--- src/rtl/sdft_sequencer.sv ---
// Sample FIFO and start/ready launcher in front of the sliding DFT core; tracks window priming and frame completion.
// Optional build macro SEQ_DECIMATE_EN: keep only every decim-th accepted input sample.
module sdft_sequencer #(
    parameter int data_width = 8,
    parameter int freq_bins  = 128,
    parameter int fifo_depth = 4,
    parameter int decim      = 4
) (
    input  logic                         clk,
    input  logic                         reset,
    input  logic signed [data_width-1:0] in_sample,
    input  logic                         in_valid,
    output logic                         in_ready,
    output logic signed [data_width-1:0] sdft_sample,
    output logic                         sdft_start,
    input  logic                         sdft_ready,
    output logic                         spectrum_valid,
    output logic                         frame_tick,
    output logic                         overrun,
    output logic                         busy
);
    localparam int CW = $clog2(freq_bins);
    localparam int PW = $clog2(fifo_depth);
    localparam int NW = PW + 1;

    typedef enum logic [1:0] {IDLE, LAUNCH, RUN} state_t;

    state_t                       state_q, state_d;
    logic [PW-1:0]                wr_ptr_q, wr_ptr_d;
    logic [PW-1:0]                rd_ptr_q, rd_ptr_d;
    logic [NW-1:0]                count_q, count_d;
    logic [CW-1:0]                cnt_q, cnt_d;
    logic signed [data_width-1:0] sample_q, sample_d;
    logic                         start_q, start_d;
    logic                         sv_q, sv_d;
    logic                         tick_q, tick_d;
    logic                         ovr_q, ovr_d;
    logic signed [data_width-1:0] mem_q [fifo_depth];

    logic full, empty, accept, wr_en, pop;

    assign full   = (count_q == NW'(fifo_depth));
    assign empty  = (count_q == '0);
    assign accept = in_valid && !full;
    // Launch only when the core is idle; a core that is already busy blocks the pop.
    assign pop    = (state_q == IDLE) && !empty && sdft_ready;

`ifdef SEQ_DECIMATE_EN
    localparam int DW = (decim > 1) ? $clog2(decim) : 1;
    logic [DW-1:0] dec_q, dec_d;

    always_comb begin
        dec_d = dec_q;
        if (accept) begin
            dec_d = (dec_q == DW'(decim - 1)) ? '0 : dec_q + 1'b1;
        end
    end

    assign wr_en = accept && (dec_q == '0);

    always_ff @(posedge clk or posedge reset) begin
        if (reset) dec_q <= '0;
        else       dec_q <= dec_d;
    end
`else
    // decim is irrelevant here; only its legality is folded in.
    assign wr_en = accept && (decim >= 1);
`endif

    always_comb begin
        state_d  = state_q;
        wr_ptr_d = wr_ptr_q;
        rd_ptr_d = rd_ptr_q;
        count_d  = count_q;
        cnt_d    = cnt_q;
        sample_d = sample_q;
        start_d  = start_q;
        sv_d     = sv_q;
        tick_d   = 1'b0;
        ovr_d    = ovr_q;

        if (wr_en) wr_ptr_d = wr_ptr_q + 1'b1;
        if (pop)   rd_ptr_d = rd_ptr_q + 1'b1;
        case ({wr_en, pop})
            2'b10:   count_d = count_q + 1'b1;
            2'b01:   count_d = count_q - 1'b1;
            default: count_d = count_q;
        endcase
        if (in_valid && full) ovr_d = 1'b1;

        unique case (state_q)
            IDLE: begin
                if (pop) begin
                    sample_d = mem_q[rd_ptr_q];
                    start_d  = 1'b1;
                    state_d  = LAUNCH;
                end
            end
            LAUNCH: begin
                if (!sdft_ready) begin
                    start_d = 1'b0;
                    state_d = RUN;
                end
            end
            RUN: begin
                if (sdft_ready) begin
                    cnt_d   = cnt_q + 1'b1;
                    state_d = IDLE;
                    if (cnt_q == CW'(freq_bins - 1)) begin
                        tick_d = 1'b1;
                        sv_d   = 1'b1;
                    end
                end
            end
            default: state_d = IDLE;
        endcase
    end

    always_ff @(posedge clk or posedge reset) begin
        if (reset) begin
            state_q  <= IDLE;
            wr_ptr_q <= '0;
            rd_ptr_q <= '0;
            count_q  <= '0;
            cnt_q    <= '0;
            sample_q <= '0;
            start_q  <= 1'b0;
            sv_q     <= 1'b0;
            tick_q   <= 1'b0;
            ovr_q    <= 1'b0;
        end else begin
            state_q  <= state_d;
            wr_ptr_q <= wr_ptr_d;
            rd_ptr_q <= rd_ptr_d;
            count_q  <= count_d;
            cnt_q    <= cnt_d;
            sample_q <= sample_d;
            start_q  <= start_d;
            sv_q     <= sv_d;
            tick_q   <= tick_d;
            ovr_q    <= ovr_d;
        end
    end

    // Storage needs no reset: entries are only read after being written.
    always_ff @(posedge clk) begin
        if (wr_en) mem_q[wr_ptr_q] <= in_sample;
    end

    assign in_ready       = !full;
    assign sdft_sample    = sample_q;
    assign sdft_start     = start_q;
    assign spectrum_valid = sv_q;
    assign frame_tick     = tick_q;
    assign overrun        = ovr_q;
    assign busy           = (state_q != IDLE) || !empty;
endmodule
--- config.mk ---
export PLATFORM = asap7
export DESIGN_NAME = sdft_sequencer
export DESIGN_NICKNAME = d
export VERILOG_FILES = /design/src/rtl/sdft_sequencer.sv
export SDC_FILE = /design/constraint.sdc
export NUM_CORES = 1
export LEC_CHECK = 0
export BUFFER_PORTS_ARGS = -buffer_cell BUFx3_ASAP7_75t_R
export CORE_MARGIN = 1.2
export CORE_UTILIZATION = 45
export CORNER = TC
export CTS_CLUSTER_SIZE = 14
export DETAILED_ROUTE_END_ITERATION = 7
export GPL_ROUTABILITY_DRIVEN = 1
export PLACE_DENSITY = 0.75
export SLEW_MARGIN = 5
export SYNTH_ARGS = -nofsm -noshare
export SYNTH_HDL_FRONTEND = slang
export SYNTH_SLANG_ARGS = --single-unit
--- constraint.sdc ---
# times in ps, capacitances in fF
create_clock -name clk -period 250 [get_ports clk]
set_input_delay 37.5 -clock clk [delete_from_list [all_inputs] [get_ports clk]]
set_output_delay 37.5 -clock clk [all_outputs]
set_load 1 [all_outputs]
==> reports/results.tsv, run 1 <==
stage	metric	value	unit
outcome	status	finished, violations left	
outcome	failing checks	setup timing	
setup_path	reg2reg end	spectrum_valid	
drt	Detail Route Antenna Nets	0	
yosys	yosys warns	1	
sta	endpoints failing setup	3	
setup_path	crit end category	output pin	
clock_network	htree depth	3	
clock_network	Clock Tree Buf Depth	2	
sta	FMAX	3837	MHz
sta	Final min period	260.6	ps
setup_path	CP Cell Sequence	AND3x4, AND3x1, INVx1, BUFx3	
sta	Worst Max-Slew Pin Slew	87.89	ps
sta	setup TNS	-15.95	ps
clock_network	Clock Sinks	60	
yosys	Synth cell types	25	
placement	IO buf count	25	
drt	Vias	2736	
drt	Initial DRC Count	108	
floorplanning	io pins	26	
yosys	Syn Inst Count	296	
global_route	Total Routing Usage GR	6.039	%
placement	pre-CTS setup slack	12.01	ps
setup_path	Worst Path Buf+Inv	2	
floorplanning	placement row count	34	
setup_path	r2r setup slk	-3	ps
drt	DRC	0	
pwr	P_leak	35.58	nW
flow_run	max-cap violations	0	
global_route	pin count of the biggest net entering global routing	29	
sta	pins over their slew limit	0	
yosys	part of the Yosys area used for sequential elements	49.35	%
setup_path	WP data arrival	223	ps
floorplanning	Chip Width	11.88	um
global_route	number of global-route vias before repair	2466	
setup_path	Worst Path Class, Setup	register to output pin	
sta	Final Hold Fails	0	
setup_path	Reg-to-Reg Start	state_q[1]	
yosys	flop and latch count out of synthesis	60	
floorplanning	die area	141.0	sq um
cells_and_area	register area	19.95	sq um
setup_path	worst-path fanout max	5	
cells_and_area	Area Growth Syn to Fin	19.77	%
setup_path	crit path from	count_q[1]	
yosys	Post-Syn Area	40.42	sq um
yosys	prevailing post-synth register cell	DFFHQNx1	
sta	slew margin rel.	72.53	%
drt	Vias/cell	6.176	
yosys	Adder-Cell Fraction of Synth Area	0	%
setup_path	Crit path depth	4	
pwr	worst ir drop on vdd	6820	uV
setup_path	reg2reg path depth	5	
placement	RePlAce Congestion	0.5321	
yosys	post-synthesis xor/xnor area fraction	4.365	%
yosys	largest family of logic cells by synthesized area	simple AND/OR/NAND/NOR gates	
global_route	Overflow after GRT	0	
clock_network	worst skew pair latency	62	ps
cells_and_area	Ant. Diodes	0	
floorplanning	Initial Util	46.86	%
placement	dpl hpwl	476.1	um
sta	WHS	13.99	ps
setup_path	Worst setup endpoint	busy	
sta	Setup Skew	6.750	ps
clock_network	TritonCTS Buffers	9	
clock_network	CTS tree	done	
setup_path	CP max stage cell	DFFASRHQNx1	
sta	fin worst setup slack	-10.64	ps
cells_and_area	share of cells above drive strength 1	33.07	%
setup_path	CP top delay family	flip-flops	
yosys	simple logic cell fraction of the synthesized area	19.81	%
setup_path	CP Data Required Time	213	ps
cells_and_area	nets@finish	383	
pwr	total power	1.412	mW
pwr	pwr/cell area	29170	nW/um^2
setup_path	max incr delay on CP	80	ps
yosys	Async S/R FF share, synth	46.67	%
min_path	Hold Path Class	input port to register	
drt	DR pass1 iterations	4	
clock_network	root buffer cell	BUFx2	
floorplanning	Core ar.	86.26	sq um
floorplanning	die height	11.88	um
yosys	post-synthesis compound-gate area fraction	17.86	%
sta	Final period util	104.3	%
sta	RSZ-0062 raised after global routing	true	
global_route	first-pass GRT wire length	1101	um
drt	Avg WL per Cell	1.472	um
drt	Routed Wire Length	652	um
cells_and_area	number of fill cells	479	
yosys	mean cell area of the mapped netlist	0.1365	sq um
cells_and_area	Util after Layout	56.12	%
clock_network	clock slew at reported path FFs	30	ps
cells_and_area	multi-input combinational cell area	17.22	sq um
setup_path	Startpoint Class	register	
through the flow:
step | cells | instance area [sq um]
6_report | 443 | 48.41
5_1_grt | 443 | 48.41
4_1_cts | 436 | 47.71
3_5_place_dp | 409 | 45.42
3_3_place_gp | 409 | 45.42
2_1_floorplan | 323 | 41.60
cells by family after synthesis:
logic type | Yosys count
DFF | 60
other | 1
AOI/OAI and AO/OA | 71
xor gates and xnor gates | 11
and+or+nand+nor | 88
buffers and inverters | 65
registers in the layout, indices dropped and copies added (netlist names):
signal / count
overrun: 1
cnt_q: 7
sdft_start: 1
frame_tick: 1
sdft_sample: 8
mem_q: 32
spectrum_valid: 1
count_q: 3
rd_ptr_q: 2
wr_ptr_q: 2
state_q: 2
worst min path at each step:
stage / startpoint / end / slack (ps) / depth (start not counted)
2_1_floorplan: sdft_ready / state_q[0] / 44 / 2
3_3_place_gp: overrun / overrun / 55 / 1
3_5_place_dp: overrun / overrun / 56 / 1
6_report: in_sample[0] / mem_q[0][0] / 14 / 3
5_1_grt: in_sample[3] / mem_q[3][3] / 8 / 3
4_1_cts: in_valid / overrun / 0.6 / 3
routing by layer:
layer | GRT usage, % | up-vias | wire [um]
M7 | 0 | - | 0
M6 | 0 | 0 | 0
M5 | 1.973 | 0 | 23
M4 | 2.315 | 20 | 56
M3 | 10.96 | 142 | 290
M2 | 14.48 | 1487 | 282
M1 | - | 1087 | -
power by group:
group          total [mW]  leakage (nW)  switching, mW  internal (mW)
Combinational       0.639          21.8          0.286          0.353
Clock               0.166          1.33         0.0958         0.0705
Sequential          0.607          12.5         0.0981          0.508
Total                1.41          35.6          0.480          0.932
placed cells by master, fill, tap and decap left out, drive strengths merged:
cell / instances
DFFASRHQN: 28
OR5: 3
DFFHQN: 32
AND3: 23
INV: 50
NOR2: 19
NAND2: 20
OA21: 11
OR2: 3
TIEHI: 28
XOR2: 5
XNOR2: 6
AOI211: 1
AND2: 5
OA211: 21
AO21: 33
OR3: 12
NAND3: 1
OAI21: 5
OR4: 1
NOR3: 1
BUF: 67
cell usage after synthesis, drive strengths merged, types with 5 or more instances:
| library cell | number | area (sq um) |
|---|---|---|
| AND2 | 5 | 0.4374 |
| AND3 | 23 | 2.012 |
| AO21 | 33 | 2.887 |
| BUF | 17 | 1.341 |
| DFFASRHQN | 28 | 10.61 |
| DFFHQN | 32 | 9.331 |
| INV | 48 | 2.100 |
| NAND2 | 20 | 1.808 |
| NOR2 | 19 | 1.662 |
| OA21 | 11 | 1.123 |
| OA211 | 21 | 2.449 |
| OAI21 | 5 | 0.5832 |
| OR3 | 12 | 1.050 |
| XNOR2 | 6 | 0.9623 |
| XOR2 | 5 | 0.8019 |
tightest hold or removal path: stages:
cell and delay, ps:
BUFx2 15, BUFx3 18, AO21x1 20
cell type report:
type                       instances  share of cell area [%]
inverter                          48                   4.337
sequential                        60                   41.20
timing repair buffer              54                   9.669
tie                               28                   2.530
clock buffer                      13                   2.289
tap                               68                   4.096
clock inverter                     2                  0.3012
multi-input combinational        170                   35.57
repair_timing:
action                                 CTS  global route
pin swaps                                1             5
gates resized for setup                  2             2
hold buffers                             9             2
gates cloned                             0             0
setup buffers                            3             5
setup endpoints to repair                2            21
endpoints found under the hold margin   17             4
(Power assumes the default switching activity.)
==> run 2: changes to the inputs <==
--- a/config.mk
+++ b/config.mk
@@ -5,6 +5,7 @@
 export SDC_FILE = /design/constraint.sdc
 export NUM_CORES = 1
 export LEC_CHECK = 0
+export ABC_AREA = 1
 export BUFFER_PORTS_ARGS = -buffer_cell BUFx3_ASAP7_75t_R
 export CORE_MARGIN = 1.2
 export CORE_UTILIZATION = 45
@@ -12,7 +13,9 @@
 export CTS_CLUSTER_SIZE = 14
 export DETAILED_ROUTE_END_ITERATION = 7
 export GPL_ROUTABILITY_DRIVEN = 1
+export GPL_TIMING_DRIVEN = 0
 export PLACE_DENSITY = 0.75
+export SKIP_LAST_GASP = 1
 export SLEW_MARGIN = 5
 export SYNTH_ARGS = -nofsm -noshare
 export SYNTH_HDL_FRONTEND = slang
==> run 2 against run 1 <==
- the flow still finishes with violations (setup timing)
- final area grew 16%
- worst hold slack lost 5.7 ps
- die area grew 5.9%
- power grew 18%
- critical endpoint is now mem_q[3][0]
==> reports/results.tsv, run 2 <==
stage	metric	value	unit	change
cells_and_area	nets@finish	430		was 383
drt	Avg WL per Cell	1.514	um	was 1.472 um
floorplanning	io pins	26		unchanged
setup_path	crit end category	register		was output pin
floorplanning	Core ar.	92.36	sq um	was 86.26 sq um
placement	RePlAce Congestion	0.5010		was 0.5321
setup_path	max incr delay on CP	79	ps	was 80 ps
clock_network	htree depth	3		unchanged
pwr	total power	1.664	mW	was 1.412 mW
setup_path	CP top delay family	flip-flops		unchanged
setup_path	worst-path fanout max	5		unchanged
pwr	worst ir drop on vdd	8132	uV	was 6820 uV
sta	Final period util	104.7	%	was 104.3%
global_route	first-pass GRT wire length	1239	um	was 1101 um
floorplanning	placement row count	35		was 34
drt	DR pass1 iterations	3		was 4
drt	Detail Route Antenna Nets	0		unchanged
yosys	Yosys top cell by area	DFFASRHQNx1		unchanged
floorplanning	Chip Width	12.22	um	was 11.88 um
pwr	pwr/cell area	29650	nW/um^2	was 29170 nW/um^2
sta	slew margin rel.	26.54	%	was 72.53%
yosys	Synth area leaders	DFFASRHQNx1, DFFHQNx1, OAI21x1, NOR2x1, OA21x2		was DFFASRHQNx1, DFFHQNx1, AO21x1, OA211x2, INVx1
setup_path	Worst Path Buf+Inv	2		unchanged
drt	Vias/cell	5.720		was 6.176
setup_path	Startpoint Class	register		unchanged
setup_path	Worst Path Class, Setup	register to register		was register to output pin
yosys	flop and latch count out of synthesis	60		unchanged
yosys	part of the Yosys area used for sequential elements	45.94	%	was 49.35%
setup_path	CP max stage cell	DFFASRHQNx1		unchanged
setup_path	r2r setup slk	-12	ps	was -3 ps
setup_path	CP Data Required Time	298	ps	was 213 ps
floorplanning	Initial Util	47.01	%	was 46.86%
cells_and_area	Util after Layout	60.76	%	was 56.12%
outcome	status	finished, violations left		unchanged
global_route	number of global-route vias before repair	2664		was 2466
clock_network	CTS tree	done		unchanged
clock_network	root buffer cell	BUFx2		unchanged
clock_network	TritonCTS Buffers	9		unchanged
sta	pins over their slew limit	0		unchanged
cells_and_area	most frequent cells in the layout	BUFx3, INVx1, DFFHQNx1		was INVx1, BUFx3, AO21x1
setup_path	most frequent CP cell	NAND2x2		
sta	RSZ-0062 raised after global routing	true		unchanged
cells_and_area	share of cells above drive strength 1	40.28	%	was 33.07%
cells_and_area	commonest non-fill, non-tap cell in the layout	BUFx3		was INVx1
clock_network	worst skew pair latency	62	ps	about the same
placement	Placed Area	48.83	sq um	was 45.42 sq um
global_route	Total Routing Usage GR	6.515	%	was 6.039%
yosys	Synth top cells by count	INVx1, DFFHQNx1, NOR2x1		was INVx1, AO21x1, DFFHQNx1
clock_network	Clock Tree Buf Depth	2		unchanged
floorplanning	die area	149.4	sq um	was 141.0 sq um
outcome	failing checks	setup timing		unchanged
drt	Vias	2814		was 2736
sta	Worst Max-Slew Pin Slew	235.1	ps	was 87.89 ps
yosys	count leader, synth	INVx1		unchanged
yosys	mean cell area of the mapped netlist	0.1428	sq um	was 0.1365 sq um
setup_path	CP Cell Sequence	NAND2x2, OAI21x1, BUFx3, NOR2x2, NAND2x2, BUFx6f, NAND2x1, OA21x2		was AND3x4, AND3x1, INVx1, BUFx3
sta	Final min period	261.7	ps	was 260.6 ps
yosys	share of the synthesized area in the top cell type	24.45	%	was 26.26%
sta	FMAX	3821	MHz	was 3837 MHz
drt	Routed Wire Length	745	um	was 652 um
pwr	P_leak	47.22	nW	was 35.58 nW
yosys	Async S/R FF share, synth	46.67	%	unchanged
sta	Final Hold Fails	0		unchanged
sta	Setup Skew	5.958	ps	was 6.750 ps
cells_and_area	Area Growth Syn to Fin	29.25	%	was 19.77%
min_path	Hold Path Class	input port to register		unchanged
yosys	prevailing post-synth register cell	DFFHQNx1		unchanged
setup_path	WP data arrival	309	ps	was 223 ps
drt	DRC	0		unchanged
cells_and_area	number of fill cells	470		was 479
cells_and_area	Ant. Diodes	0		unchanged
yosys	yosys warns	1		unchanged
placement	IO buf count	25		unchanged
yosys	Syn Inst Count	304		was 296
placement	dpl hpwl	491.1	um	was 476.1 um
sta	fin worst setup slack	-11.73	ps	was -10.64 ps
yosys	Synth cell types	25		unchanged
cells_and_area	max reg flops	32		unchanged
cells_and_area	Biggest register	mem_q		unchanged
flow_run	max-cap violations	0		unchanged
floorplanning	die height	12.22	um	was 11.88 um
sta	endpoints failing setup	28		was 3
global_route	pin count of the biggest net entering global routing	29		unchanged
global_route	Overflow after GRT	0		unchanged
drt	Initial DRC Count	34		was 108
yosys	Post-Syn Area	43.42	sq um	was 40.42 sq um
cells_and_area	final instance area	56.12	sq um	was 48.41 sq um
clock_network	clock slew at reported path FFs	30	ps	about the same
clock_network	Clock Sinks	60		unchanged
## run 2: kinds of logic after synthesis
logic type / Yosys count / share of synthesized area, %
other: 1 / 0.1007
AND/OR/NAND/NOR: 84 / 19.01
AO/OA/AOI/OAI: 86 / 21.42
buffers and inverters: 61 / 9.100
flip-flops: 60 / 45.94
XOR/XNOR: 12 / 4.433
## run 2: layer usage
metal | global-route usage (%) | routed length, um | vias up
M1 | - | - | 1150
M2 | 13.97 | 285 | 1541
M3 | 13.29 | 390 | 103
M4 | 2.821 | 54 | 20
M5 | 1.645 | 14 | 0
M6 | 0 | 0 | 0
M7 | 0 | 0 | -
## run 2: worst paths after layout
path                            cells after the start   startpoint        endpoint
worst max-delay path                                8   count_q[1]     mem_q[3][0]
worst max register to register                      8   count_q[1]     mem_q[3][0]
min in group asynchronous                           2        reset  sdft_sample[4]
worst min register to register                      1  mem_q[1][7]     mem_q[1][7]
max in group asynchronous                           2        reset  sdft_sample[6]
worst min-delay path                                3     in_valid         overrun
## run 2: tightest hold or removal path: stages
cell,delay (ps)
BUFx2,15
BUFx3,17
AO21x1,19
## run 2: where the power goes
group          internal, mW  leakage (nW)  switching [mW]
combinational         0.474          33.4           0.409
clock                0.0825          1.51          0.0979
sequential            0.500          12.3           0.101
total                  1.06          47.2           0.608
## run 2: layout make-up
type / instances / area, sq um / area share (%)
Multi-Input combinational cell: 182 / 20.02 / 35.67
Tie cell: 28 / 1.225 / 2.182
Buffer: 13 / 1.954 / 3.481
Sequential cell: 60 / 19.95 / 35.54
Clock buffer: 14 / 1.298 / 2.312
Timing Repair Buffer: 76 / 7.392 / 13.17
Tap cell: 70 / 2.041 / 3.637
Inverter: 48 / 2.172 / 3.871
Clock inverter: 1 / 0.07290 / 0.1299
## run 2: metrics by stage
stage / worst slack, ps / std cells / setup TNS (ps) / hold WS (ps)
5_1_grt: -21.90 / 492 / -457.4 / 3.372
2_1_floorplan: -4.391 / 331 / -29.14 / 33.87
3_3_place_gp: -20.13 / 426 / -570.1 / 51.60
3_5_place_dp: -23.75 / 426 / -687.4 / 51.85
6_report: -11.73 / 492 / -178.3 / 8.321
4_1_cts: -9.048 / 479 / -97.20 / 0.2706
## run 2: timing repair
| item | 4_1_cts | 5_1_grt |
|---|---|---|
| cloned | 4 | 1 |
| endpoints found under the hold margin | 35 | 1 |
| setup buffers | 24 | 11 |
| pin swaps | 10 | 11 |
| hold buffers | 10 | 1 |
| resized for setup | 15 | 15 |
| endpoints found under the setup margin | 42 | 45 |
==> run 3: changes to the inputs <==
--- a/config.mk
+++ b/config.mk
@@ -14,9 +14,10 @@
 export DETAILED_ROUTE_END_ITERATION = 7
 export GPL_ROUTABILITY_DRIVEN = 1
 export GPL_TIMING_DRIVEN = 0
-export PLACE_DENSITY = 0.75
+export PLACE_DENSITY = 0.73
 export SKIP_LAST_GASP = 1
 export SLEW_MARGIN = 5
 export SYNTH_ARGS = -nofsm -noshare
 export SYNTH_HDL_FRONTEND = slang
 export SYNTH_SLANG_ARGS = --single-unit
+export TNS_END_PERCENT = 20
==> constraint.sdc (replaced) <==
# times in ps, capacitances in fF
create_clock -name clk -period 330 [get_ports clk]
set_input_delay 49.5 -clock clk [delete_from_list [all_inputs] [get_ports clk]]
set_output_delay 49.5 -clock clk [all_outputs]
set_load 1 [all_outputs]
==> run 3 against run 2 <==
- the run now ends clean
- largest power group unchanged
- critical path depth decreased by 5
- highest routed layer unchanged
- worst hold slack worse by 1.8 ps
- largest cell class is now flip-flops and latches
- clock power down 23%
==> reports/results.tsv, run 3 (synthesized netlist as in run 2, its figures left out) <==
stage	metric	value	unit	change
outcome	status	completed		was finished, violations left
cells_and_area	max reg flops	32		unchanged
sta	RSZ-0062 raised after global routing	false		was true
drt	Routed Wire Length	665	um	was 745 um
global_route	first-pass GRT wire length	1112	um	was 1239 um
sta	FMAX	3468	MHz	
global_route	pin count of the biggest net entering global routing	29		unchanged
clock_network	root buffer cell	BUFx2		unchanged
drt	Avg WL per Cell	1.498	um	was 1.514 um
cells_and_area	Biggest register	mem_q		unchanged
floorplanning	die area	149.4	sq um	unchanged
global_route	Overflow after GRT	0		unchanged
floorplanning	Chip Width	12.22	um	unchanged
sta	Final Hold Fails	0		unchanged
floorplanning	die height	12.22	um	unchanged
pwr	pwr/cell area	22570	nW/um^2	was 29650 nW/um^2
cells_and_area	commonest non-fill, non-tap cell in the layout	INVx1		was BUFx3
clock_network	Clock Sinks	60		unchanged
setup_path	worst-path fanout max	4		was 5
sta	Worst Max-Slew Pin Slew	232.1	ps	was 235.1 ps
setup_path	CP max stage cell	DFFASRHQNx1		unchanged
drt	Vias	2535		was 2814
clock_network	Clock Tree Buf Depth	2		unchanged
cells_and_area	nets@finish	381		was 430
setup_path	r2r setup slk	53	ps	was -12 ps
setup_path	CP Cell Sequence	NAND3x1, OR2x2, BUFx3		was NAND2x2, OAI21x1, BUFx3, NOR2x2, NAND2x2, BUFx6f, NAND2x1, OA21x2
setup_path	Reg-to-Reg Start	count_q[0]		was count_q[1]
sta	pins over their slew limit	0		unchanged
setup_path	crit end category	output pin		was register
cells_and_area	most frequent cells in the layout	INVx1, DFFHQNx1, NOR2x1		was BUFx3, INVx1, DFFHQNx1
pwr	worst ir drop on vdd	5571	uV	was 8132 uV
cells_and_area	Ant. Diodes	0		unchanged
drt	Vias/cell	5.709		was 5.720
cells_and_area	Final Non-Filler Cells	444		was 492
floorplanning	placement row count	35		unchanged
sta	endpoints failing setup	0		was 28
min_path	Hold Crit Depth	3		unchanged
flow_run	max-cap violations	0		unchanged
placement	RePlAce Congestion	0.5026		was 0.5010
placement	IO buf count	25		unchanged
drt	DRC	0		unchanged
placement	DP Cell Count	426		unchanged
clock_network	clock slew at reported path FFs	30	ps	about the same
sta	slew margin rel.	27.45	%	was 26.54%
sta	Final min period	288.3	ps	
setup_path	WP data arrival	239	ps	was 309 ps
setup_path	Worst Path Class, Setup	register to output pin		was register to register
setup_path	reg2reg end	mem_q[3][6]		was mem_q[3][0]
clock_network	TritonCTS Buffers	9		unchanged
global_route	number of global-route vias before repair	2396		was 2664
min_path	HP Start	in_sample[6]		was in_valid
drt	Detail Route Antenna Nets	0		unchanged
floorplanning	Initial Util	47.01	%	unchanged
clock_network	htree depth	3		unchanged
setup_path	reg2reg path depth	7		was 8
sta	Final period util	87.37	%	
drt	DR pass1 iterations	4		was 3
floorplanning	Core ar.	92.36	sq um	unchanged
clock_network	cts repair resizes	0		was 15
placement	dpl hpwl	503.4	um	was 491.1 um
setup_path	max incr delay on CP	88	ps	was 79 ps
sta	setup TNS	0	ps	was -178.3 ps
cells_and_area	Area Growth Syn to Fin	16.05	%	was 29.25%
sta	fin worst setup slack	41.69	ps	was -11.73 ps
setup_path	Worst Path Buf+Inv	1		was 2
placement	pre-CTS setup slack	56.49	ps	was -23.75 ps
global_route	Total Routing Usage GR	5.802	%	was 6.515%
min_path	Hold Path Class	input port to register		unchanged
setup_path	CP top delay family	flip-flops		unchanged
floorplanning	io pins	26		unchanged
sta	Setup Skew	4.940	ps	was 5.958 ps
clock_network	CTS tree	done		unchanged
cells_and_area	share of cells above drive strength 1	29.95	%	was 40.28%
clock_network	worst skew pair latency	61	ps	was 62 ps
setup_path	Startpoint Class	register		unchanged
drt	Initial DRC Count	38		was 34
min_path	hold path endpoint	mem_q[1][6]		was overrun
setup_path	CP Data Required Time	281	ps	was 298 ps
pwr	P_leak	37.69	nW	was 47.22 nW
-- run 3: cell types whose count changed in the layout (fill, tap and decap cells not counted), moves of 2 or more --
cell,previous run,this run
INVx1,45,47
BUFx6f,15,4
BUFx2,24,17
BUFx3,53,27
NAND2x2,13,7
BUFx12f,5,3
NAND2x1,21,27
-- run 3: report_power, final --
group,total (mW),leakage [nW],switching (mW),internal (mW)
Combinational,0.544,23.9,0.273,0.271
Clock,0.138,1.53,0.0752,0.0631
Sequential,0.455,12.3,0.0761,0.378
Total,1.14,37.7,0.424,0.713
-- run 3: layout make-up --
class | count | area [sq um]
plain buffers | 13 | 1.837
clock buffers | 15 | 1.341
clock inverters | 1 | 0.07290
fillers | 492 | 41.98
inverters | 48 | 2.114
multi-input cells | 182 | 19.48
flip-flops and latches | 60 | 19.95
well taps | 70 | 2.041
tie cells | 28 | 1.225
repair buffers | 27 | 2.333
-- run 3: worst min-delay path, stage by stage --
cell and delay [ps]:
BUFx3 16, NOR2x1 11, AOI21x1 8
-- run 3: metal layers --
layer / GRT usage [%] / vias to the layer above / routed length (um)
M1: - / 1054 / -
M2: 13.51 / 1390 / 288
M3: 10.86 / 72 / 313
M4: 2.022 / 19 / 46
M5: 2.084 / 0 / 17
M6: 0 / 0 / 0
M7: 0 / - / 0
-- run 3: metrics by stage --
stage	instance area (sq um)	utilization, %	hold slack [ps]	total power, mW
after floorplan	44.60	-	45.87	0.9289
after global placement	48.83	52.86	51.51	1.004
after detailed placement	48.83	52.86	51.79	1.013
after CTS	50.32	54.48	2.781	1.144
after global routing	50.39	54.55	0.06160	1.184
final	50.39	54.55	6.473	1.137
-- run 3: worst max-delay path by stage --
stage	depth (start not counted)	endpoint	startpoint
floorplan	6	count_q[0]	count_q[1]
global placement	7	mem_q[3][6]	count_q[0]
detailed placement	7	mem_q[3][6]	count_q[0]
CTS	3	busy	count_q[1]
global route	3	busy	count_q[1]
finish	3	busy	count_q[1]
-- run 3: repair_timing --
item,CTS,global route
hold buffers,1,1
setup buffers,0,0
hold endpoints to repair,1,1
